The PDK used here is ASAP7 with modified .lib files: the timing, capacitance and power values were changed, while the .lef, .gds and wire RC files are unchanged. All results below are for the modified .lib, and differ from what the original PDK gives.

$ cat config.mk
export PLATFORM = asap7
export DESIGN_NAME = jk_exc_driver
export DESIGN_NICKNAME = d
export VERILOG_FILES = /design/src/rtl/jk_drv_pkg.sv /design/src/rtl/jk_exc_driver_lut.sv /design/src/rtl/jk_exc_driver.sv
export SDC_FILE = /design/constraint.sdc
export NUM_CORES = 1
export LEC_CHECK = 0
export ABC_AREA = 1
export BC_NLDM_LIB_FILES = /design/modified/asap7sc7p5t_AO_RVT_FF_nldm_211120.lib /design/modified/asap7sc7p5t_INVBUF_RVT_FF_nldm_220122.lib /design/modified/asap7sc7p5t_OA_RVT_FF_nldm_211120.lib /design/modified/asap7sc7p5t_SIMPLE_RVT_FF_nldm_211120.lib /design/modified/asap7sc7p5t_SEQ_RVT_FF_nldm_220123.lib
export BUFFER_PORTS_ARGS = -buffer_cell BUFx4_ASAP7_75t_R
export CAP_MARGIN = 10
export CORE_MARGIN = 1.5
export CORE_UTILIZATION = 40
export CORNER = BC
export DETAILED_ROUTE_END_ITERATION = 12
export GPL_TIMING_DRIVEN = 1
export SLEW_MARGIN = 0
export SYNTH_ARGS = -nofsm -noshare
export SYNTH_HDL_FRONTEND = slang
export SYNTH_SLANG_ARGS = --single-unit
$ cat constraint.sdc
# times in ps, capacitances in fF
create_clock -name clk -period 250 [get_ports clk]
set_input_delay 12.5 -clock clk [delete_from_list [all_inputs] [get_ports clk]]
set_output_delay 12.5 -clock clk [all_outputs]
set_load 10 [all_outputs]
$ cat src/rtl/jk_drv_pkg.sv
// Shared types and constants for the JK excitation driver.
package jk_drv_pkg;

  // Driver FSM states
  typedef enum logic [1:0] {
    IDLE  = 2'd0,
    SYNC  = 2'd1,
    DRIVE = 2'd2,
    FLUSH = 2'd3
  } state_t;

  // Excitation tables indexed by {cur, nxt}; each entry is {j, k}.
  // Don't-care positions are filled with 0.
  localparam logic [1:0] EXC_FILL0 [4] = '{2'b00, 2'b10, 2'b01, 2'b00};
  // Don't-care positions are filled with 1.
  localparam logic [1:0] EXC_FILL1 [4] = '{2'b01, 2'b11, 2'b11, 2'b10};

  // Width needed to hold a count from 0 to width inclusive
  function automatic int unsigned lw_of(input int unsigned width);
    return $clog2(width + 1);
  endfunction

endpackage

$ cat src/rtl/jk_exc_driver_lut.sv
// Combinational JK excitation lookup: (cur, nxt) -> (j, k).
module jk_exc_lut
  import jk_drv_pkg::*;
#(
  parameter int unsigned DC_FILL = 0
) (
  input  logic cur,
  input  logic nxt,
  output logic j_c,
  output logic k_c
);

  logic [1:0] sel;
  logic [1:0] jk;

  // Pick the table for the selected don't-care fill and look up the transition
  always_comb begin
    sel = {cur, nxt};
    jk  = 2'b00;
    if (DC_FILL == 0) begin
      jk = EXC_FILL0[sel];
    end else begin
      jk = EXC_FILL1[sel];
    end
  end

  assign j_c = jk[1];
  assign k_c = jk[0];

endmodule

$ cat src/rtl/jk_exc_driver.sv
// Drives J/K of a downstream JK flip-flop so its q follows a loaded serial
// pattern, and checks the fed-back q two cycles after each bit is issued.
module jk_exc_driver
  import jk_drv_pkg::*;
#(
  parameter int unsigned WIDTH   = 8,
  parameter int unsigned DC_FILL = 0,
  parameter int unsigned LW      = lw_of(WIDTH)
) (
  input  logic             clk,
  input  logic             rst,
  input  logic             load_valid,
  output logic             load_ready,
  input  logic [WIDTH-1:0] load_data,
  input  logic [LW-1:0]    load_len,
  input  logic             abort,
  output logic             j,
  output logic             k,
  input  logic             q_fb,
  output logic             busy,
  output logic             done,
  output logic             mismatch,
  output logic [LW-1:0]    err_cnt,
  output logic [LW-1:0]    first_err_idx
);

  state_t           state;
  logic [WIDTH-1:0] pat;
  logic [LW-1:0]    len_r;
  logic [LW-1:0]    idx;
  logic             pred_q;
  logic             flush_cnt;

  // Two-stage check pipeline: issue -> flip-flop update -> compare
  logic             s1_vld;
  logic             s1_exp;
  logic [LW-1:0]    s1_idx;
  logic             s2_vld;
  logic             s2_exp;
  logic [LW-1:0]    s2_idx;

  logic             lut_cur_c;
  logic             j_c;
  logic             k_c;
  logic [LW-1:0]    len_clamp_c;
  logic             last_c;

  // Clamp the requested length to the pattern width
  always_comb begin
    len_clamp_c = load_len;
    if (load_len > LW'(WIDTH)) begin
      len_clamp_c = LW'(WIDTH);
    end
  end

  // First bit starts from the real q; later bits from the predicted q
  always_comb begin
    lut_cur_c = pred_q;
    if (state == SYNC) begin
      lut_cur_c = q_fb;
    end
  end

  // The bit being issued this cycle is the last one of the pattern
  always_comb begin
    last_c = (idx == (len_r - LW'(1)));
  end

  jk_exc_lut #(
    .DC_FILL (DC_FILL)
  ) u_lut (
    .cur (lut_cur_c),
    .nxt (pat[0]),
    .j_c (j_c),
    .k_c (k_c)
  );

  // Control FSM, J/K drive, check pipeline and error bookkeeping
  always_ff @(posedge clk) begin
    if (!rst) begin
      state         <= IDLE;
      load_ready    <= 1'b1;
      busy          <= 1'b0;
      j             <= 1'b0;
      k             <= 1'b0;
      done          <= 1'b0;
      mismatch      <= 1'b0;
      err_cnt       <= '0;
      first_err_idx <= '0;
      pat           <= '0;
      len_r         <= '0;
      idx           <= '0;
      pred_q        <= 1'b0;
      flush_cnt     <= 1'b0;
      s1_vld        <= 1'b0;
      s1_exp        <= 1'b0;
      s1_idx        <= '0;
      s2_vld        <= 1'b0;
      s2_exp        <= 1'b0;
      s2_idx        <= '0;
    end else if (abort && (state != IDLE)) begin
      // Cancel: release the flip-flop, drop in-flight checks, keep the error tally
      state      <= IDLE;
      load_ready <= 1'b1;
      busy       <= 1'b0;
      j          <= 1'b0;
      k          <= 1'b0;
      done       <= 1'b0;
      s1_vld     <= 1'b0;
      s2_vld     <= 1'b0;
    end else begin
      done   <= 1'b0;
      s1_vld <= 1'b0;
      s2_vld <= s1_vld;
      s2_exp <= s1_exp;
      s2_idx <= s1_idx;

      if (s2_vld && (q_fb != s2_exp)) begin
        mismatch <= 1'b1;
        if (err_cnt != {LW{1'b1}}) begin
          err_cnt <= err_cnt + LW'(1);
        end
        if (!mismatch) begin
          first_err_idx <= s2_idx;
        end
      end

      case (state)
        IDLE: begin
          j <= 1'b0;
          k <= 1'b0;
          if (load_valid) begin
            mismatch      <= 1'b0;
            err_cnt       <= '0;
            first_err_idx <= '0;
            pat           <= load_data;
            len_r         <= len_clamp_c;
            idx           <= '0;
            if (len_clamp_c == '0) begin
              done <= 1'b1;
            end else begin
              state      <= SYNC;
              load_ready <= 1'b0;
              busy       <= 1'b1;
            end
          end
        end

        SYNC, DRIVE: begin
          j      <= j_c;
          k      <= k_c;
          pred_q <= pat[0];
          pat    <= pat >> 1;
          s1_vld <= 1'b1;
          s1_exp <= pat[0];
          s1_idx <= idx;
          idx    <= idx + LW'(1);
          if (last_c) begin
            state     <= FLUSH;
            flush_cnt <= 1'b0;
          end else begin
            state <= DRIVE;
          end
        end

        FLUSH: begin
          j <= 1'b0;
          k <= 1'b0;
          if (flush_cnt) begin
            state      <= IDLE;
            load_ready <= 1'b1;
            busy       <= 1'b0;
            done       <= 1'b1;
          end else begin
            flush_cnt <= 1'b1;
          end
        end

        default: begin
          state      <= IDLE;
          load_ready <= 1'b1;
          busy       <= 1'b0;
        end
      endcase
    end
  end

endmodule
$ cat asap7_excerpts/config.mk
# From asap7/config.mk (excerpt)
# A value set with ?= is a default, which the design's own settings replace.
export DONT_USE_CELLS          = *x1p*_ASAP7* *xp*_ASAP7*
export DONT_USE_CELLS          += SDF* ICG*
export IO_PLACER_H             ?= M4
export IO_PLACER_V             ?= M5
export PLACE_DENSITY ?= 0.60
export MIN_ROUTING_LAYER       ?= M2
export MIN_CLK_ROUTING_LAYER   ?= M4
export MAX_ROUTING_LAYER       ?= M7
$ cat asap7_excerpts/tech.lef
# From asap7/lef/asap7_tech_1x_201209.lef (excerpt)
LAYER M2
  TYPE ROUTING ;
  DIRECTION HORIZONTAL ;
  WIDTH 0.018 ;
  PITCH 0.045 0.036 ;
END M2
LAYER M3
  TYPE ROUTING ;
  DIRECTION VERTICAL ;
  PITCH 0.036 ;
  WIDTH 0.018 ;
END M3
LAYER M4
  TYPE ROUTING ;
  DIRECTION HORIZONTAL ;
  PITCH 0.048 ;
  WIDTH 0.024 ;
END M4
LAYER M5
  TYPE ROUTING ;
  DIRECTION VERTICAL ;
  PITCH 0.048 ;
  WIDTH 0.024 ;
END M5
LAYER M6
  TYPE ROUTING ;
  DIRECTION HORIZONTAL ;
  PITCH 0.064 ;
  WIDTH 0.032 ;
END M6
LAYER M7
  TYPE ROUTING ;
  DIRECTION VERTICAL ;
  PITCH 0.064 ;
  WIDTH 0.032 ;
  TYPE ROUTING ;
  DIRECTION VERTICAL ;
END M7
# From asap7/lef/asap7sc7p5t_28_R_1x_220121a.lef (excerpt)
SITE asap7sc7p5t
  CLASS CORE ;
  SIZE 0.054 BY 0.270 ;
END asap7sc7p5t
$ cat asap7_excerpts/setRC.tcl
# From asap7/setRC.tcl (excerpt)
# Resistance in kohm and capacitance in fF, per um of wire. Final timing uses extracted values instead.
set_layer_rc -layer M2 -resistance 4.62311E-02 -capacitance 1.84542E-01
set_layer_rc -layer M3 -resistance 3.63251E-02 -capacitance 1.53955E-01
set_layer_rc -layer M4 -resistance 2.03083E-02 -capacitance 1.89434E-01
set_layer_rc -layer M5 -resistance 1.93005E-02 -capacitance 1.71593E-01
set_layer_rc -layer M6 -resistance 1.18619E-02 -capacitance 1.76146E-01
set_layer_rc -layer M7 -resistance 1.25311E-02 -capacitance 1.47030E-01
set_wire_rc -signal -resistance 3.23151E-02 -capacitance 1.73323E-01
set_wire_rc -clock -resistance 5.13971E-02 -capacitance 1.44549E-01
$ cat asap7_excerpts/modified/cells.lib
/* Modified .lib (not the original ASAP7 values) */
/* An excerpt, not the whole library; the values are the modified ones that the flow read. Cells:
   for some kinds of gate, the type with the most total area after synthesis of run 1. It also
   covers part of the worst setup path after layout of run 1. Delay tables are given for some arcs
   of that path, cut to the rows and columns near its slews and loads. The other tables are samples,
   cut to their first index points. Units and nominal conditions, the same in each file, are given
   once. Other cells, attributes and tables are omitted. */
/* /design/modified/asap7sc7p5t_AO_RVT_FF_nldm_211120.lib (modified) */
library (asap7sc7p5t_AO_RVT_FF_nldm_211120) {
  delay_model : table_lookup;
  capacitive_load_unit (1,ff);
  leakage_power_unit : "1pW";
  time_unit : "1ps";
  voltage_unit : "1V";
  nom_voltage : 0.77;
  lu_table_template (delay_template_7x7_x1) {
    variable_1 : input_net_transition;
    variable_2 : total_output_net_capacitance;
  }
  cell (AO21x1_ASAP7_75t_R) {
    area : 0.08748;
    leakage_power () {
      value : 72.9934;
    }
    pin (Y) {
      direction : output;
      function : "(A1 * A2) + (B)";
      timing () {
        related_pin : "A1";
        timing_sense : positive_unate;
        timing_type : combinational;
        cell_rise (delay_template_7x7_x1) {
          index_1 ("5, 10");
          index_2 ("0.72, 1.44");
          values ( \
            "22.0268, 26.0903", \
            "23.5952, 27.6653" \
          );
        }
      }
    }
    pin (A1) {
      direction : input;
      capacitance : 0.613808;
    }
    pin (A2) {
      direction : input;
      capacitance : 0.627831;
    }
    pin (B) {
      direction : input;
      capacitance : 0.628118;
    }
  }
}
/* /design/modified/asap7sc7p5t_INVBUF_RVT_FF_nldm_220122.lib (modified) */
library (asap7sc7p5t_INVBUF_RVT_FF_nldm_211120) {
  lu_table_template (delay_template_7x7_x1) {
    variable_1 : input_net_transition;
    variable_2 : total_output_net_capacitance;
  }
  cell (BUFx2_ASAP7_75t_R) {
    area : 0.0729;
    leakage_power () {
      value : 100.895;
    }
    pin (Y) {
      direction : output;
      function : "A";
    }
    pin (A) {
      direction : input;
      capacitance : 0.698221;
    }
  }
  cell (BUFx3_ASAP7_75t_R) {
    area : 0.08748;
    pin (Y) {
      direction : output;
      function : "A";
      timing () {
        related_pin : "A";
        timing_sense : positive_unate;
        timing_type : combinational;
        cell_fall (delay_template_7x7_x1) {
          index_1 ("20, 40, 80");
          index_2 ("1.44, 2.88, 5.76, 11.52");
          values ( \
            "27.1663, 29.7549, 34.1256, 41.8735", \
            "34.5456, 37.3415, 41.906, 49.8065", \
            "44.9477, 47.9756, 52.8, 60.8857" \
          );
        }
      }
    }
    pin (A) {
      direction : input;
      capacitance : 0.839151;
    }
  }
  cell (INVx1_ASAP7_75t_R) {
    area : 0.04374;
    leakage_power () {
      value : 38.4871;
    }
    pin (Y) {
      direction : output;
      function : "!A";
      timing () {
        related_pin : "A";
        timing_sense : negative_unate;
        timing_type : combinational;
        cell_rise (delay_template_7x7_x1) {
          index_1 ("5, 10, 20");
          index_2 ("0.72, 1.44, 2.88");
          values ( \
            "9.26651, 12.79, 19.6895", \
            "11.9035, 15.7903, 22.6588", \
            "15.6354, 20.7983, 28.9337" \
          );
        }
      }
    }
    pin (A) {
      direction : input;
      capacitance : 0.642693;
    }
  }
}
/* /design/modified/asap7sc7p5t_OA_RVT_FF_nldm_211120.lib (modified) */
library (asap7sc7p5t_OA_RVT_FF_nldm_211120) {
  lu_table_template (delay_template_7x7_x1) {
    variable_1 : input_net_transition;
    variable_2 : total_output_net_capacitance;
  }
  cell (OAI21x1_ASAP7_75t_R) {
    area : 0.11664;
    leakage_power () {
      value : 92.4903;
    }
    pin (Y) {
      direction : output;
      function : "(!A1 * !A2) + (!B)";
      timing () {
        related_pin : "A2";
        timing_sense : negative_unate;
        timing_type : combinational;
        cell_rise (delay_template_7x7_x1) {
          index_1 ("5, 10, 20, 40");
          index_2 ("0.72, 1.44");
          values ( \
            "12.8058, 15.9607", \
            "14.7789, 17.9785", \
            "17.8455, 21.5003", \
            "22.2929, 26.756" \
          );
        }
      }
    }
    pin (A1) {
      direction : input;
      capacitance : 1.67293;
    }
    pin (A2) {
      direction : input;
      capacitance : 1.45654;
    }
    pin (B) {
      direction : input;
      capacitance : 1.8615;
    }
  }
}
/* /design/modified/asap7sc7p5t_SIMPLE_RVT_FF_nldm_211120.lib (modified) */
library (asap7sc7p5t_SIMPLE_RVT_FF_nldm_250407) {
  lu_table_template (delay_template_7x7) {
    variable_1 : input_net_transition;
    variable_2 : total_output_net_capacitance;
  }
  power_lut_template (power_template_7x7) {
    variable_1 : input_transition_time;
    variable_2 : total_output_net_capacitance;
  }
  cell (AND3x1_ASAP7_75t_R) {
    area : 0.08748;
    cell_leakage_power : 49.0065;
    leakage_power () {
      value : 49.0065;
    }
    pin (Y) {
      direction : output;
      function : "(A * B * C)";
      timing () {
        related_pin : "A";
        timing_sense : positive_unate;
        timing_type : combinational;
        cell_rise (delay_template_7x7) {
          index_1 ("20, 40");
          index_2 ("0.72, 1.44");
          values ( \
            "23.2205, 26.2685", \
            "27.214, 30.2925" \
          );
        }
      }
    }
    pin (A) {
      direction : input;
      capacitance : 0.862385;
    }
    pin (B) {
      direction : input;
      capacitance : 0.80843;
    }
    pin (C) {
      direction : input;
      capacitance : 0.85195;
    }
  }
  cell (NAND2x1_ASAP7_75t_R) {
    area : 0.08748;
    cell_leakage_power : 86.1669;
    leakage_power () {
      value : 86.1669;
    }
    pin (Y) {
      direction : output;
      function : "(!A) + (!B)";
      timing () {
        related_pin : "B";
        timing_sense : negative_unate;
        timing_type : combinational;
        cell_rise (delay_template_7x7) {
          index_1 ("20, 40");
          index_2 ("2.88, 5.76, 11.52");
          values ( \
            "18.3007, 26.5195, 42.7175", \
            "24.1668, 33.7997, 50.0881" \
          );
        }
      }
      internal_power () {
        related_pin : "B";
        rise_power (power_template_7x7) {
          index_1 ("5, 10");
          index_2 ("0.72, 1.44, 2.88");
          values ( \
            "0.450646, 0.492702, 0.531182", \
            "0.411016, 0.447504, 0.489944" \
          );
        }
      }
    }
    pin (A) {
      direction : input;
      capacitance : 1.24083;
    }
    pin (B) {
      direction : input;
      capacitance : 1.24263;
    }
  }
  cell (NAND2x2_ASAP7_75t_R) {
    area : 0.1458;
    pin (Y) {
      direction : output;
      function : "(!A) + (!B)";
      timing () {
        related_pin : "A";
        timing_sense : negative_unate;
        timing_type : combinational;
        cell_fall (delay_template_7x7) {
          index_1 ("40, 80");
          index_2 ("5.76, 11.52");
          values ( \
            "16.3594, 23.7515", \
            "19.7415, 28.8296" \
          );
        }
      }
    }
    pin (A) {
      direction : input;
      capacitance : 2.41395;
    }
    pin (B) {
      direction : input;
      capacitance : 2.55502;
    }
  }
  cell (NOR2x1_ASAP7_75t_R) {
    area : 0.08748;
    cell_leakage_power : 36.2396;
    leakage_power () {
      value : 36.2396;
    }
    pin (Y) {
      direction : output;
      function : "(!A * !B)";
      timing () {
        related_pin : "A";
        timing_sense : negative_unate;
        timing_type : combinational;
        cell_rise (delay_template_7x7) {
          index_1 ("5, 10");
          index_2 ("0.72, 1.44, 2.88");
          values ( \
            "7.34494, 9.38989, 13.3896", \
            "8.66425, 10.7745, 14.7941" \
          );
        }
      }
      internal_power () {
        related_pin : "B";
        rise_power (power_template_7x7) {
          index_1 ("5, 10");
          index_2 ("0.72, 1.44, 2.88");
          values ( \
            "0.949927, 0.971879, 0.989536", \
            "0.925519, 0.943724, 0.967716" \
          );
        }
      }
    }
    pin (A) {
      direction : input;
      capacitance : 1.37269;
    }
    pin (B) {
      direction : input;
      capacitance : 1.39128;
    }
  }
  cell (OR3x1_ASAP7_75t_R) {
    area : 0.08748;
    cell_leakage_power : 50.9647;
    leakage_power () {
      value : 50.9647;
    }
    pin (Y) {
      direction : output;
      function : "(A) + (B) + (C)";
      timing () {
        related_pin : "A";
        timing_sense : positive_unate;
        timing_type : combinational;
        cell_rise (delay_template_7x7) {
          index_1 ("5, 10, 20");
          index_2 ("0.72, 1.44, 2.88");
          values ( \
            "10.385, 12.5487, 16.6044", \
            "11.8479, 14.0144, 18.0779", \
            "13.8461, 16.0439, 20.163" \
          );
        }
      }
    }
    pin (A) {
      direction : input;
      capacitance : 0.934784;
    }
    pin (B) {
      direction : input;
      capacitance : 0.876857;
    }
    pin (C) {
      direction : input;
      capacitance : 0.924163;
    }
  }
  cell (XOR2x2_ASAP7_75t_R) {
    area : 0.16038;
    cell_leakage_power : 99.3636;
    leakage_power () {
      value : 99.3636;
    }
    pin (Y) {
      direction : output;
      function : "(A * !B) + (!A * B)";
      timing () {
        related_pin : "A";
        timing_sense : non_unate;
        timing_type : combinational;
        cell_rise (delay_template_7x7) {
          index_1 ("5, 10, 20");
          index_2 ("1.44, 2.88, 5.76");
          values ( \
            "29.808, 33.1441, 38.823", \
            "31.7015, 35.0429, 40.7206", \
            "34.9945, 38.3386, 44.02" \
          );
        }
      }
    }
    pin (A) {
      direction : input;
      capacitance : 1.08545;
    }
    pin (B) {
      direction : input;
      capacitance : 1.1791;
    }
  }
}
/* /design/modified/asap7sc7p5t_SEQ_RVT_FF_nldm_220123.lib (modified) */
library (asap7sc7p5t_SEQ_RVT_FF_nldm_220123) {
  lu_table_template (delay_template_7x7) {
    variable_1 : input_net_transition;
    variable_2 : total_output_net_capacitance;
  }
  power_lut_template (passive_power_template_7x1) {
    variable_1 : input_transition_time;
  }
  cell (DFFHQNx1_ASAP7_75t_R) {
    area : 0.2916;
    leakage_power () {
      value : 173.303;
    }
    pin (QN) {
      direction : output;
      function : "IQN";
    }
    pin (CLK) {
      direction : input;
      capacitance : 0.657733;
      internal_power () {
        when : "(!D * !QN)";
        fall_power (passive_power_template_7x1) {
          index_1 ("5, 10, 20");
          values ( \
            "0.737237, 0.731286, 0.72599" \
          );
        }
      }
    }
    pin (D) {
      direction : input;
      capacitance : 0.782901;
    }
    ff (IQN,IQNN) {
      clocked_on : "CLK";
      next_state : "!D";
    }
  }
  cell (DFFHQNx2_ASAP7_75t_R) {
    area : 0.30618;
    pin (QN) {
      direction : output;
      function : "IQN";
      timing () {
        related_pin : "CLK";
        timing_sense : non_unate;
        timing_type : rising_edge;
        cell_rise (delay_template_7x7) {
          index_1 ("40, 80");
          index_2 ("2.88, 5.76, 11.52, 23.04");
          values ( \
            "65.4607, 73.3187, 85.9956, 107.413", \
            "71.6504, 79.513, 92.1885, 113.588" \
          );
        }
      }
    }
    pin (CLK) {
      direction : input;
      capacitance : 0.657668;
    }
    pin (D) {
      direction : input;
      capacitance : 0.783157;
    }
    ff (IQN,IQNN) {
      clocked_on : "CLK";
      next_state : "!D";
    }
  }
}
# results with the modified .lib
== Word level (Yosys, flattened, before mapping) ==
Cells that the tools add are included.

* Bits in registers: 45
* Logic and storage cells: 96

* $lt $le $gt $ge: 2
* Mux-type cells: 42
* Equality and inequality tests: 10
* Add/subtract/negate cells: 3
* Bitwise gates (word level): 3
* Reductions and logical operators: 17

{| class="wikitable"
|+ Operators by type and width
! kind !! count
|-
| 2-to-1 mux 4 bit || 10
|-
| 2-to-1 mux 1 bit || 16
|-
| case mux 8 bit (2 select lines) || 1
|-
| case mux 1 bit (2 select lines) || 6
|-
| AND reduction 3 bit || 4
|-
| 2-to-1 mux 2 bit || 5
|-
| adder 4 x 1 -> 4 bit (second input constant) || 2
|-
| 2-to-1 mux 8 bit || 1
|-
| != test 2 bit (second input constant) || 4
|-
| case mux 4 bit (2 select lines) || 1
|-
| nonzero test 2 bit || 4
|-
| case mux 2 bit (3 select lines) || 1
|-
| OR reduction 2 bit || 3
|-
| binary-select mux 2 bit (select 2 bit) || 1
|-
| == test 2 bit (second input constant) || 2
|-
| == test 4 bit || 1
|-
| > comparator 4 bit (second input constant) || 1
|-
| zero test 4 bit || 1
|-
| != test 4 bit (second input constant) || 1
|-
| AND reduction 4 bit || 1
|-
| subtractor 4 x 1 -> 4 bit (second input constant) || 1
|-
| >= comparator 3 bit (second input constant) || 1
|-
| inverter 2 -> 3 bit || 1
|-
| == test 2 x 1 -> 1 bit (second input constant) || 1
|-
| 5 further kinds || 7
|}

== Depth between registers and ports, before layout ==
Gate-level depths: netlist of run 1.

* Word-level depth: 7
* Gate-level depth with buffers: 9
* Mapped depth without buffers: 8

== Cells and area by module ==
Synthesis of run 1 repeated with hierarchy kept, for this count alone.

* Cell total of the unflattened synthesis: 243
* Area total of the unflattened synthesis: 31.843 um2

{| class="wikitable"
|+ By module, submodules not included
! module !! instances !! cells an instance !! area an instance (um2)
|-
| jk_exc_driver || 1 || 239 || 31.551
|-
| jk_exc_lut || 1 || 4 || 0.292
|}

== Worst setup path before layout of run 1 ==
No wires, ideal clock.

* Path kind: flip-flop to flip-flop
* Start point: register state[1]
* End point: register idx[2]
* Path buffers: 1
* Library setup time: 18.2 ps
* Stages on the path, launching flop included: 8
* Setup slack: -7.0 ps
* Required time: 231.8 ps
* Data arrival time: 238.8 ps
* Cells stage by stage: DFFHQNx1 -> NAND2x2 -> INVx5 -> NOR2x1 -> BUFx4f -> AND3x1 -> NOR2x1 -> NOR2x1

* Cells in the longest elaborated chain, start to end: 4
* Elaborated cells on any way between the ends: 11
* Classes of those cells: eq/ne: 3; mux: 1; bitwise: 1; reduce/logical: 6

{| class="wikitable"
|+ RTL lines
! what !! line !! RTL
|-
| start, declared || jk_exc_driver.sv:27 || <nowiki>state_t state;</nowiki>
|-
| start signal, assigned || jk_exc_driver.sv:81 || <nowiki>state <= IDLE;</nowiki>
|-
| start signal, assigned || jk_exc_driver.sv:103 || <nowiki>state <= IDLE;</nowiki>
|-
| start signal, assigned || jk_exc_driver.sv:142 || <nowiki>state <= SYNC;</nowiki>
|-
| == test 2 x 1 -> 1 bit, or another cell as far along || jk_exc_driver.sv:128 || <nowiki>case (state)</nowiki>
|-
| OR reduction 2 bit / logical AND 1 bit (equally long branches) || jk_exc_driver.sv:128, jk_exc_driver.sv:101 ||
|-
| nonzero test 2 bit (no source line) / inverter 1 bit (equally long branches) || n/a ||
|-
| AND reduction 3 bit (no source line) || n/a ||
|-
| end signal, assigned || jk_exc_driver.sv:157 || <nowiki>idx <= idx + LW'(1);</nowiki>
|-
| end, declared || jk_exc_driver.sv:30 || <nowiki>logic [LW-1:0] idx;</nowiki>
|}

Parallel ways exist; a longest one is shown, timed or not.
A chain may end at the register's enable or synchronous reset.

== Worst setup path in the final report of run 1 ==
* Start point: register state[0]
* End point: register first_err_idx[2]

* Cells in the longest elaborated chain, start to end: 2
* Elaborated cells on any way between the ends: 4
* Classes of those cells: mux: 1; reduce/logical: 3

{| class="wikitable"
|+ RTL lines
! what !! line !! RTL
|-
| zero test 2 bit / nonzero test 2 bit (equally long branches) || jk_exc_driver.sv:128, jk_exc_driver.sv:101 ||
|-
| 2-to-1 mux 4 bit / logical AND 1 bit (equally long branches) || jk_exc_driver.sv:128, jk_exc_driver.sv:101 ||
|-
| end signal, assigned || jk_exc_driver.sv:124 || <nowiki>first_err_idx <= s2_idx;</nowiki>
|-
| end, declared || jk_exc_driver.sv:24 || <nowiki>output logic [LW-1:0] first_err_idx</nowiki>
|}

Parallel ways exist; a longest one is shown, timed or not.

== Cells and area after synthesis of run 1, for the excerpt's cell types ==
{| class="wikitable"
|+ Cells by type
! cell !! count !! area of all instances (um2)
|-
| DFFHQNx1 || 45 || 13.122
|-
| NOR2x1 || 41 || 3.587
|-
| NAND2x1 || 36 || 3.149
|-
| INVx1 || 40 || 1.750
|-
| AND3x1 || 18 || 1.575
|-
| AO21x1 || 18 || 1.575
|-
| OAI21x1 || 13 || 1.516
|-
| XOR2x2 || 7 || 1.123
|-
| BUFx2 || 6 || 0.437
|-
| NAND2x2 || 2 || 0.292
|-
| OR3x1 || 2 || 0.175
|-
| BUFx3 || 1 || 0.087
|-
| other types (16) || 48 || 5.861
|-
| total || 277 || 34.248
|}

== Cell delays on the worst setup path of the routed design of run 1 ==
With extracted wires. A load is pins plus wire; the timer also models wire resistance, so a delay can differ from the table's value at that load.

* Path kind: flip-flop to flip-flop
* Clock arrival at the launching flip-flop: 73.3 ps

{| class="wikitable"
|+ Arcs
! cell !! timing arc !! edges !! wire delay to the input (ps) !! input slew (ps) !! load capacitance (fF) !! cell delay (ps)
|-
| DFFHQNx2 || CLK to QN || rise to rise || 0.0 || 59.1 || 7.05 || 78.9
|-
| NAND2x2 || B to Y || rise to fall || 0.4 || 42.9 || 6.82 || 20.3
|-
| NAND2x1 || B to Y || fall to rise || 0.4 || 28.3 || 6.01 || 29.7
|-
| NAND2x2 || A to Y || rise to fall || 1.4 || 45.4 || 9.36 || 21.2
|-
| BUFx3 || A to Y || fall to fall || 0.8 || 32.1 || 4.30 || 36.4
|-
| OAI21x1 || A2 to Y || fall to rise || 0.2 || 18.5 || 0.97 || 18.6
|-
| AND3x1 || A to Y || rise to rise || 0.1 || 32.0 || 0.82 || 26.0
|}

* Data arrival time: 307.9 ps
* Required time: 309.7 ps
* Setup slack: 1.8 ps

# results with the modified .lib
==> results of run 1 <==
power by group through the flow:
stage	registers, mW	clock network, mW	logic (mW)
after floorplan	0.329	0	0.180
after global placement	0.333	0	0.207
after detailed placement	0.333	0	0.207
after CTS	0.327	0.155	0.221
after global routing	0.329	0.162	0.234
final	0.327	0.152	0.224
flip-flops by register name (all words and copies together), names as in the netlist, 2 cells and up:
name	flops
pat	8
err_cnt	4
first_err_idx	4
idx	4
len_r	4
s1_idx	4
s2_idx	4
state	2
Yosys cell counts (all sizes together):
master	n	area share, %
AND2	7	1.8
AND3	18	4.6
AO21	18	4.6
AO22	4	1.5
AOI21	10	3.4
AOI22	1	0.43
BUF	11	3.2
DFFHQN	45	38
INV	44	6.0
NAND2	38	10
NAND3	5	2.3
NOR2	43	11
NOR3	3	1.4
OA21	4	1.2
OA211	1	0.34
OAI21	13	4.4
OAI22	1	0.43
OR3	2	0.51
XNOR2	2	0.94
XOR2	7	3.3
final cells by class:
type	instances	area [µm²]
inverters	44	2.10
well taps	66	1.92
repair buffers	66	6.27
flip-flops and latches	45	13.2
clock inverters	2	0.131
multi-input cells	177	18.3
fillers	472	40.0
clock buffers	6	0.481
tightest hold or removal path, stage by stage:
cell and delay (ps):
BUFx4 27, NAND2x1 22, NAND2x1 13, INVx2 15, NAND3x1 9
repair_timing:
item | 4_1_cts | 5_1_grt
cloned | 1 | 0
pin swaps | 1 | 8
resized for setup | 9 | 2
hold endpoints to repair | 18 | 1
setup buffers | 1 | 1
hold buffers | 19 | 1
endpoints found under the setup margin | 15 | 13
cell usage in the layout, fill, tap and decap left out, types with 3 or more instances in the layout:
| master | Yosys | final |
|---|---|---|
| AOI21x1 | 10 | 10 |
| AND2x2 | 7 | 7 |
| NAND3x1 | 5 | 5 |
| AND3x1 | 18 | 17 |
| NOR2x2 | 2 | 5 |
| BUFx2 | 6 | 25 |
| AO22x1 | 4 | 4 |
| OA21x2 | 4 | 4 |
| OAI21x1 | 13 | 13 |
| BUFx6f | 3 | 3 |
| INVx1 | 40 | 40 |
| NAND2x1 | 36 | 35 |
| AO21x1 | 18 | 18 |
| BUFx4 | 0 | 30 |
| NOR2x1 | 41 | 38 |
| NAND2x2 | 2 | 3 |
| NOR3x1 | 3 | 3 |
| BUFx3 | 1 | 12 |
| XOR2x2 | 7 | 7 |
| DFFHQNx1 | 45 | 43 |
| INVx2 | 2 | 3 |
kinds of logic (layout without fill, tap and decap cells):
group	count (synthesis)	after routing	synth area share [%]
AND/OR/NAND/NOR	116	116	32.0
buffers and inverters	55	118	9.11
AO/OA/AOI/OAI	52	52	16.3
flip-flops	45	45	38.3
XOR/XNOR	9	9	4.21
layer usage:
layer  track usage, %  share of wire [%]
M2               10.3                 43
M3               10.2                 48
M4               1.73                5.1
M5               1.34                3.3
M6                  0                  0
M7                  0                  0
stage by stage:
stage	TNS, ps	hold WS, ps
after detailed placement	-18.2	43.9
after global routing	-37.3	0.188
after global placement	-8.28	43.8
after floorplan	0	16.7
after CTS	-3.20	-8.42
final	0	2.75
final timing paths:
check                             endpoint  slack (ps)  cells after the start
max          first_err_idx[2]$_SDFFE_PN0N_           2                      6
min                load_ready$_SDFFE_PP1P_           3                      5
max reg2reg  first_err_idx[2]$_SDFFE_PN0N_           2                      6
min reg2reg              s2_vld$_SDFF_PP0_          48                      1
==> out/qor.txt, run 1 <==
Worst-Margin Slew = 75.4 ps
Hold Startpoint = abort
Clock sinks = 45
Die Y-Extent = 12.3 µm
TritonCTS Buffers = 5
Fin nets = 356
Detail Placement HPWL = 443 µm
Clk pwr share = 21.6%
Design Area, Final = 42.3 µm²
M3 WL = 275 µm
Area delta synth->final = 23.5%
Syn avg cell area = 0.124 µm²
Vias = 2212
CTS root buffer = BUFx2
Status = completed
Peak VDD IR = 4.27 mV
Worst path bufs/invs = 1
Later-pin clock latency in the skew report = 74 ps
Starting Density = 41.6%
Slowest cell delay on critical path = 79 ps
Slew headroom = 76.4%
Syn Inst Count = 277
FMAX = 4030 MHz
Share of cells above drive strength 1 = 32.4%
Worst slack, placed = -6.95 ps
Cell Pwr Density = 16600 nW/µm²
Non-Filler Instances = 406
Final Setup Violations = 0
Sw Share = 35.3%
Leakage = 27.5 nW
# IOs = 31
Crit path launch = state[0]$_SDFFE_PP0P_
Crit-path cells = NAND2x2 > NAND2x1 > NAND2x2 > BUFx3 > OAI21x1 > AND3x1
Cell Int Power = 455 µW
Crit path required time = 310 ps
DRT Pass-1 Iters = 2
Placed Cells = 375
Placer Congestion = 0.505
Mapped cell area = 34.2 µm²
Die area = 150 µm²
Cell seen most often among critical-path stages = NAND2x2
Initial DRC count = 26
Area of the core = 82.3 µm²
Port-buffer cells = 30
Worst hold path type = input pin to register
Max Slew Vio Count = 0
Via-to-Cell Ratio = 5.45
H-tree depth = 2
Crit path arrival time = 308 ps
Final period util = 99.3%
Reg-to-Reg Start = state[0]$_SDFFE_PP0P_
WL final = 568 µm
Layout Utilization = 51.4%
ANT cells = 0
Total GRT Usage = 4.89%
Clock-pin slew on the worst setup and hold paths = 59 ps
Sequential element share of the synthesized area = 38.3%
Wl on M2 = 242 µm
CP max FO = 6
First-pass GRT wire length = 966 µm
Final Skew = 7.19 ps
Post-DRT Antenna Nets = 0
Largest net degree at the start of global routing = 14
WS Path Type = register to register
Slowest CP cell = DFFHQNx2
Post-Syn Nets = 294
Site Rows = 33
Final worst slack = 1.76 ps
Psw = 248 µW
Post-route DRC = 0
Vias in the first global route = 2217
Wire length per cell = 1.40 µm
Seq pwr share = 46.5%
Yosys reg bits = 45
Total gr overflow = 0
Post-DP Area = 39.5 µm²
Logic pwr share = 31.9%
CP startpoint kind = register
YS warnings = 1
Distinct cells, synth = 28
CTS tree = built
Setup crit end kind = register
Max clock buf depth = 2
Power Total = 703 µW
RSZ-0062 raised after global routing = yes
Die width = 12.3 µm
Final hold violation count = 0
CP top delay family = simple AND/OR/NAND/NOR gates
M4 WL post-DR = 29 µm
Tmin final = 248 ps
Max-cap violation count = 0
(Power assumes the default switching activity.)
==> run 2: changes to the inputs <==
--- a/config.mk
+++ b/config.mk
@@ -9,7 +9,6 @@
 export BC_NLDM_LIB_FILES = /design/modified/asap7sc7p5t_AO_RVT_FF_nldm_211120.lib /design/modified/asap7sc7p5t_INVBUF_RVT_FF_nldm_220122.lib /design/modified/asap7sc7p5t_OA_RVT_FF_nldm_211120.lib /design/modified/asap7sc7p5t_SIMPLE_RVT_FF_nldm_211120.lib /design/modified/asap7sc7p5t_SEQ_RVT_FF_nldm_220123.lib
 export BUFFER_PORTS_ARGS = -buffer_cell BUFx4_ASAP7_75t_R
 export CAP_MARGIN = 10
-export CORE_MARGIN = 1.5
 export CORE_UTILIZATION = 40
 export CORNER = BC
 export DETAILED_ROUTE_END_ITERATION = 12
# results with the modified .lib
==> run 2 against run 1 <==
Combinational power up 3%. Cell count is 2.0% higher. Flip-flop and latch count is the same. First-iteration DRC count shrank 12%.
==> out/qor.txt, run 2 (synthesis results as in run 1) <==
Worst-Margin Slew = 77.1 ps
Slowest cell delay on critical path = 81 ps
Commonest non-fill, non-tap cell in the layout = DFFHQNx1
Worst slack, placed = 2.03 ps
Busiest grt layer = M2
Crit-path cells = NAND2x2 > NAND2x2 > NOR2x2 > NOR2x2 > BUFx4f > OAI21x1 > AND3x1
Clock-pin slew on the worst setup and hold paths = 61 ps
Crit path required time = 312 ps
CP max FO = 4
Tmin final = 246 ps
Largest register by flop count = pat
M4 GRT Util = 2.07%
Detail Placement HPWL = 420 µm
Post-route DRC = 0
Final Skew = 7.68 ps
Fin nets = 364
Largest net degree at the start of global routing = 16
Final Setup Violations = 0
Final worst slack = 3.88 ps
Post-DRT Antenna Nets = 0
CTS root buffer = BUFx2
Cell Pwr Density = 17800 nW/µm²
Final period util = 98.4%
Max FFs per register = 8
First-pass GRT wire length = 937 µm
WL final = 558 µm
Vias in the first global route = 2209
Max-cap violation count = 0
Commonest non-fill, non-tap cells in the layout = 43 x DFFHQNx1, 39 x INVx1, 39 x NOR2x1
RSZ-0062 raised after global routing = yes
Setup crit end kind = register
Worst path bufs/invs = 1
Die area = 127 µm²
# IOs = 31
Placer Congestion = 0.502
Port-buffer cells = 30
Via-to-Cell Ratio = 5.43
Share of cells above drive strength 1 = 33.9%
Fillcell total = 452
ANT cells = 0
DRT Pass-1 Iters = 3
Crit path arrival time = 308 ps
Later-pin clock latency in the skew report = 77 ps
Slowest CP cell = DFFHQNx2
FMAX = 4060 MHz
Clock sinks = 45
Leakage = 28.5 nW
Worst hold path type = input pin to register
Site Rows = 33
Status = completed
WS Path Type = register to register
Slew headroom = 75.9%
TritonCTS Buffers = 5
Initial DRC count = 23
H-tree depth = 2
Area delta synth->final = 27.0%
Total GRT Usage = 5.73%
Wire length per cell = 1.35 µm
Post-DP Area = 39.6 µm²
Max clock buf depth = 2
Vias = 2246
Total gr overflow = 0
Starting Density = 41.9%
CTS tree = built
Die Y-Extent = 11.3 µm
CP startpoint kind = register
Peak VDD IR = 3.94 mV
Max Slew Vio Count = 0
Area of the core = 81.8 µm²
M2 GRT Util = 12.0%
Final hold violation count = 0
Design Area, Final = 43.5 µm²
CP top delay family = simple AND/OR/NAND/NOR gates
M3 global-route usage = 11.9%
Die width = 11.3 µm
==> run 2: layout make-up <==
type                            instances  area, µm²  area share (%)
Multi-Input combinational cell        177       18.2            41.8
Sequential cell                        45       13.2            30.2
Timing Repair Buffer                   74       6.93            15.9
Inverter                               44       2.08            4.79
Tap cell                               66       1.92            4.43
Clock buffer                            6      0.802            1.84
Clock inverter                          2      0.408           0.939
==> run 2: metrics by stage <==
step | utilization, % | total power, mW | cells | TNS (ps) | hold WS, ps
4_1_cts | 52.4 | 0.770 | 410 | -6.29 | 0.0775
6_report | 53.2 | 0.773 | 414 | 0 | 2.68
3_5_place_dp | 48.5 | 0.544 | 376 | 0 | 44.1
3_3_place_gp | 48.5 | 0.543 | 376 | 0 | 44.0
2_1_floorplan | - | 0.509 | 277 | 0 | 16.7
5_1_grt | 53.2 | 0.794 | 414 | -14.1 | 0.494
==> run 2: worst min-delay path, delay by kind of cell <==
kind,cells,cell delay (ps)
buf+inv,2,47
compound gates,1,26
simple gates,1,15
==> run 2: power by group <==
part,leakage (nW),internal [mW],switching (mW)
sequential,8.53,0.310,0.0177
clock,0.970,0.0981,0.117
combinational,19.0,0.106,0.124
total,28.5,0.514,0.259
==> run 2: routing by layer <==
metal / wire length, µm / vias up
M7: 0 / -
M6: 0 / 0
M5: 17 / 0
M4: 31 / 20
M3: 277 / 56
M2: 231 / 1168
M1: - / 1002
==> run 2: final timing paths <==
check	startpoint	endpoint	slack [ps]	depth (start not counted)
max	state[0]$_SDFFE_PP0P_	idx[1]$_SDFFE_PN0P_	4	7
max reg2reg	state[0]$_SDFFE_PP0P_	idx[1]$_SDFFE_PN0P_	4	7
min	load_len[2]	len_r[2]$_SDFFE_PN0P_	3	4
min reg2reg	s1_vld$_SDFF_PP0_	s2_vld$_SDFF_PP0_	46	1
==> run 2: what timing repair did <==
action / CTS / global route
pin swaps: 0 / 4
hold buffers: 25 / 1
setup buffers: 1 / 3
endpoints found under the setup margin: 13 / 12
endpoints found under the hold margin: 21 / 1
resized for setup: 4 / 7
==> run 3: changes to the inputs <==
--- a/config.mk
+++ b/config.mk
@@ -13,6 +13,7 @@
 export CORNER = BC
 export DETAILED_ROUTE_END_ITERATION = 12
 export GPL_TIMING_DRIVEN = 1
+export PLACE_DENSITY = 0.72
 export SLEW_MARGIN = 0
 export SYNTH_ARGS = -nofsm -noshare
 export SYNTH_HDL_FRONTEND = slang
# results with the modified .lib
==> run 3 against run 2 <==
Flip-flop and latch count stayed put. Cell count is 2.9% higher. Fmax is 2.4% lower. Largest cell class unchanged. Final area is 3.0% higher. Clock power is 7% higher. Utilization is 1.6 points higher. The run now ends with setup timing unresolved. Critical path depth stayed put. First-iteration DRC count is 4.3% higher. Routed wire length is 0.90% lower. Sequential share of layout area is 0.84 points lower. Register-to-register slack worse by 6 ps. Die area stayed put.
==> out/qor.txt, run 3 (synthesis results as in run 1) <==
Status = finished with violations
Failing checks = setup timing
Post-route DRC = 0
Largest register by flop count = pat
Tmin final = 252 ps
Setup crit end kind = register
Largest net degree at the start of global routing = 17
Cell Pwr Density = 17800 nW/µm²
Fillcell total = 435
H-tree depth = 2
Crit path required time = 313 ps
Later-pin clock latency in the skew report = 78 ps
Non-Filler Instances = 426
Setup TNS = -4.28 ps
Max-cap violation count = 0
Die width = 11.3 µm
CP max FO = 4
Site Rows = 33
First-pass GRT wire length = 915 µm
Total gr overflow = 0
Final period util = 101%
Slew headroom = 76.3%
CP startpoint kind = register
Fin nets = 376
Area of the core = 81.8 µm²
Leakage = 29.7 nW
Peak VDD IR = 4.79 mV
WL final = 553 µm
Die Y-Extent = 11.3 µm
Starting Density = 41.9%
Commonest non-fill, non-tap cells in the layout = 42 x DFFHQNx1, 39 x INVx1, 38 x NOR2x1
CTS root buffer = BUFx2
ANT cells = 0
Register area = 13.2 µm²
Area delta synth->final = 30.8%
Wire length per cell = 1.30 µm
Max FFs per register = 8
Slowest CP cell = DFFHQNx2
Design Area, Final = 44.8 µm²
Max clock buf depth = 2
Vias in the first global route = 2187
Final Setup Violations = 3
Port-buffer cells = 30
Slowest cell delay on critical path = 83 ps
Final worst slack = -2.25 ps
Final hold violation count = 0
Die area = 127 µm²
Post-DP Area = 39.6 µm²
Wl on M2 = 214 µm
Via-to-Cell Ratio = 5.41
Clock sinks = 45
Detail Placement HPWL = 423 µm
RSZ-0062 raised after global routing = yes
Crit-path cells = NAND2x2 > NAND2x2 > NOR2x2 > NOR2x2 > BUFx3 > AO21x1 > NOR2x1
Share of cells above drive strength 1 = 36.7%
CTS tree = built
FMAX = 3960 MHz
Hold Startpoint = abort
# IOs = 31
Crit path arrival time = 315 ps
Worst-Margin Slew = 75.7 ps
Commonest non-fill, non-tap cell in the layout = DFFHQNx1
Initial DRC count = 24
WS Path Type = register to register
Post-DRT Antenna Nets = 0
M3 WL = 282 µm
Placed Cells = 377
M4 WL post-DR = 40 µm
Placer Congestion = 0.524
Multi-input gate area = 18.3 µm²
Final Skew = 8.36 ps
Max Slew Vio Count = 0
Vias = 2304
Worst hold path type = input pin to register
Total GRT Usage = 5.60%
Crit path launch = state[1]$_SDFFE_PP0P_
Reg-to-Reg Start = state[1]$_SDFFE_PP0P_
Clock-pin slew on the worst setup and hold paths = 66 ps
TritonCTS Buffers = 5
DRT Pass-1 Iters = 2
## run 3: changes by cell type in the layout (fill, tap and decap cells not counted), moves of 2 or more
cell          change
BUFx2             +4
BUFx3            +11
BUFx6f            -4
CKINVDCx6p67      +2
## run 3: area by class of cell
type,instances,area share (%)
Clock buffer,6,1.79
Sequential cell,45,29.4
Timing Repair Buffer,86,17.5
Multi-Input combinational cell,177,40.8
Clock inverter,2,1.56
Inverter,44,4.65
Tap cell,66,4.30
## run 3: path summary, 6_finish.rpt
check	slack, ps	cells after the start	end
worst max-delay path	-2	7	pat[1]$_SDFFE_PN0P_
worst min-delay path	5	5	flush_cnt$_SDFFE_PN0P_
worst max register to register	-2	7	pat[1]$_SDFFE_PN0P_
worst min register to register	41	1	s2_vld$_SDFF_PP0_
## run 3: timing repair
action / in CTS / in global routing
pin swaps: 4 / 3
gates cloned: 0 / 0
hold endpoints to repair: 19 / 4
resized for setup: 8 / 4
setup buffers: 1 / 10
setup endpoints to repair: 13 / 21
hold buffers: 26 / 4
## run 3: worst max-delay path: cells and delay by family, from the launching register on
family                 cells  cell delay (ps)
AOI/OAI and AO/OA          1               35
buffers and inverters      1               33
DFF                        1               83
and+or+nand+nor            5               84
## run 3: report_power, final
part	internal (mW)	total, mW	switching (mW)	leakage, nW
Combinational	0.110	0.236	0.126	20.0
Sequential	0.311	0.329	0.0179	8.58
Clock	0.107	0.231	0.125	1.05
## run 3: per-layer routing
layer	vias up	track usage, %	part of all wire [%]
M6	0	0	0
M1	1026	-	-
M4	18	2.16	7.2
M2	1186	11.5	39
M5	0	1.58	2.9
M3	74	11.9	51
M7	-	0	0
## run 3: metrics by stage
step                      setup slack (ps)  hold WS [ps]  utilization [%]  total power [mW]
final                                -2.25          4.62             54.8             0.796
after global routing                 -7.14          1.71             54.8             0.819
after CTS                            0.378       0.00840             53.1             0.787
after detailed placement             -9.06          44.6             48.4             0.543
after global placement               -3.69          44.0             48.4             0.542
after floorplan                       3.81          16.7                -             0.509
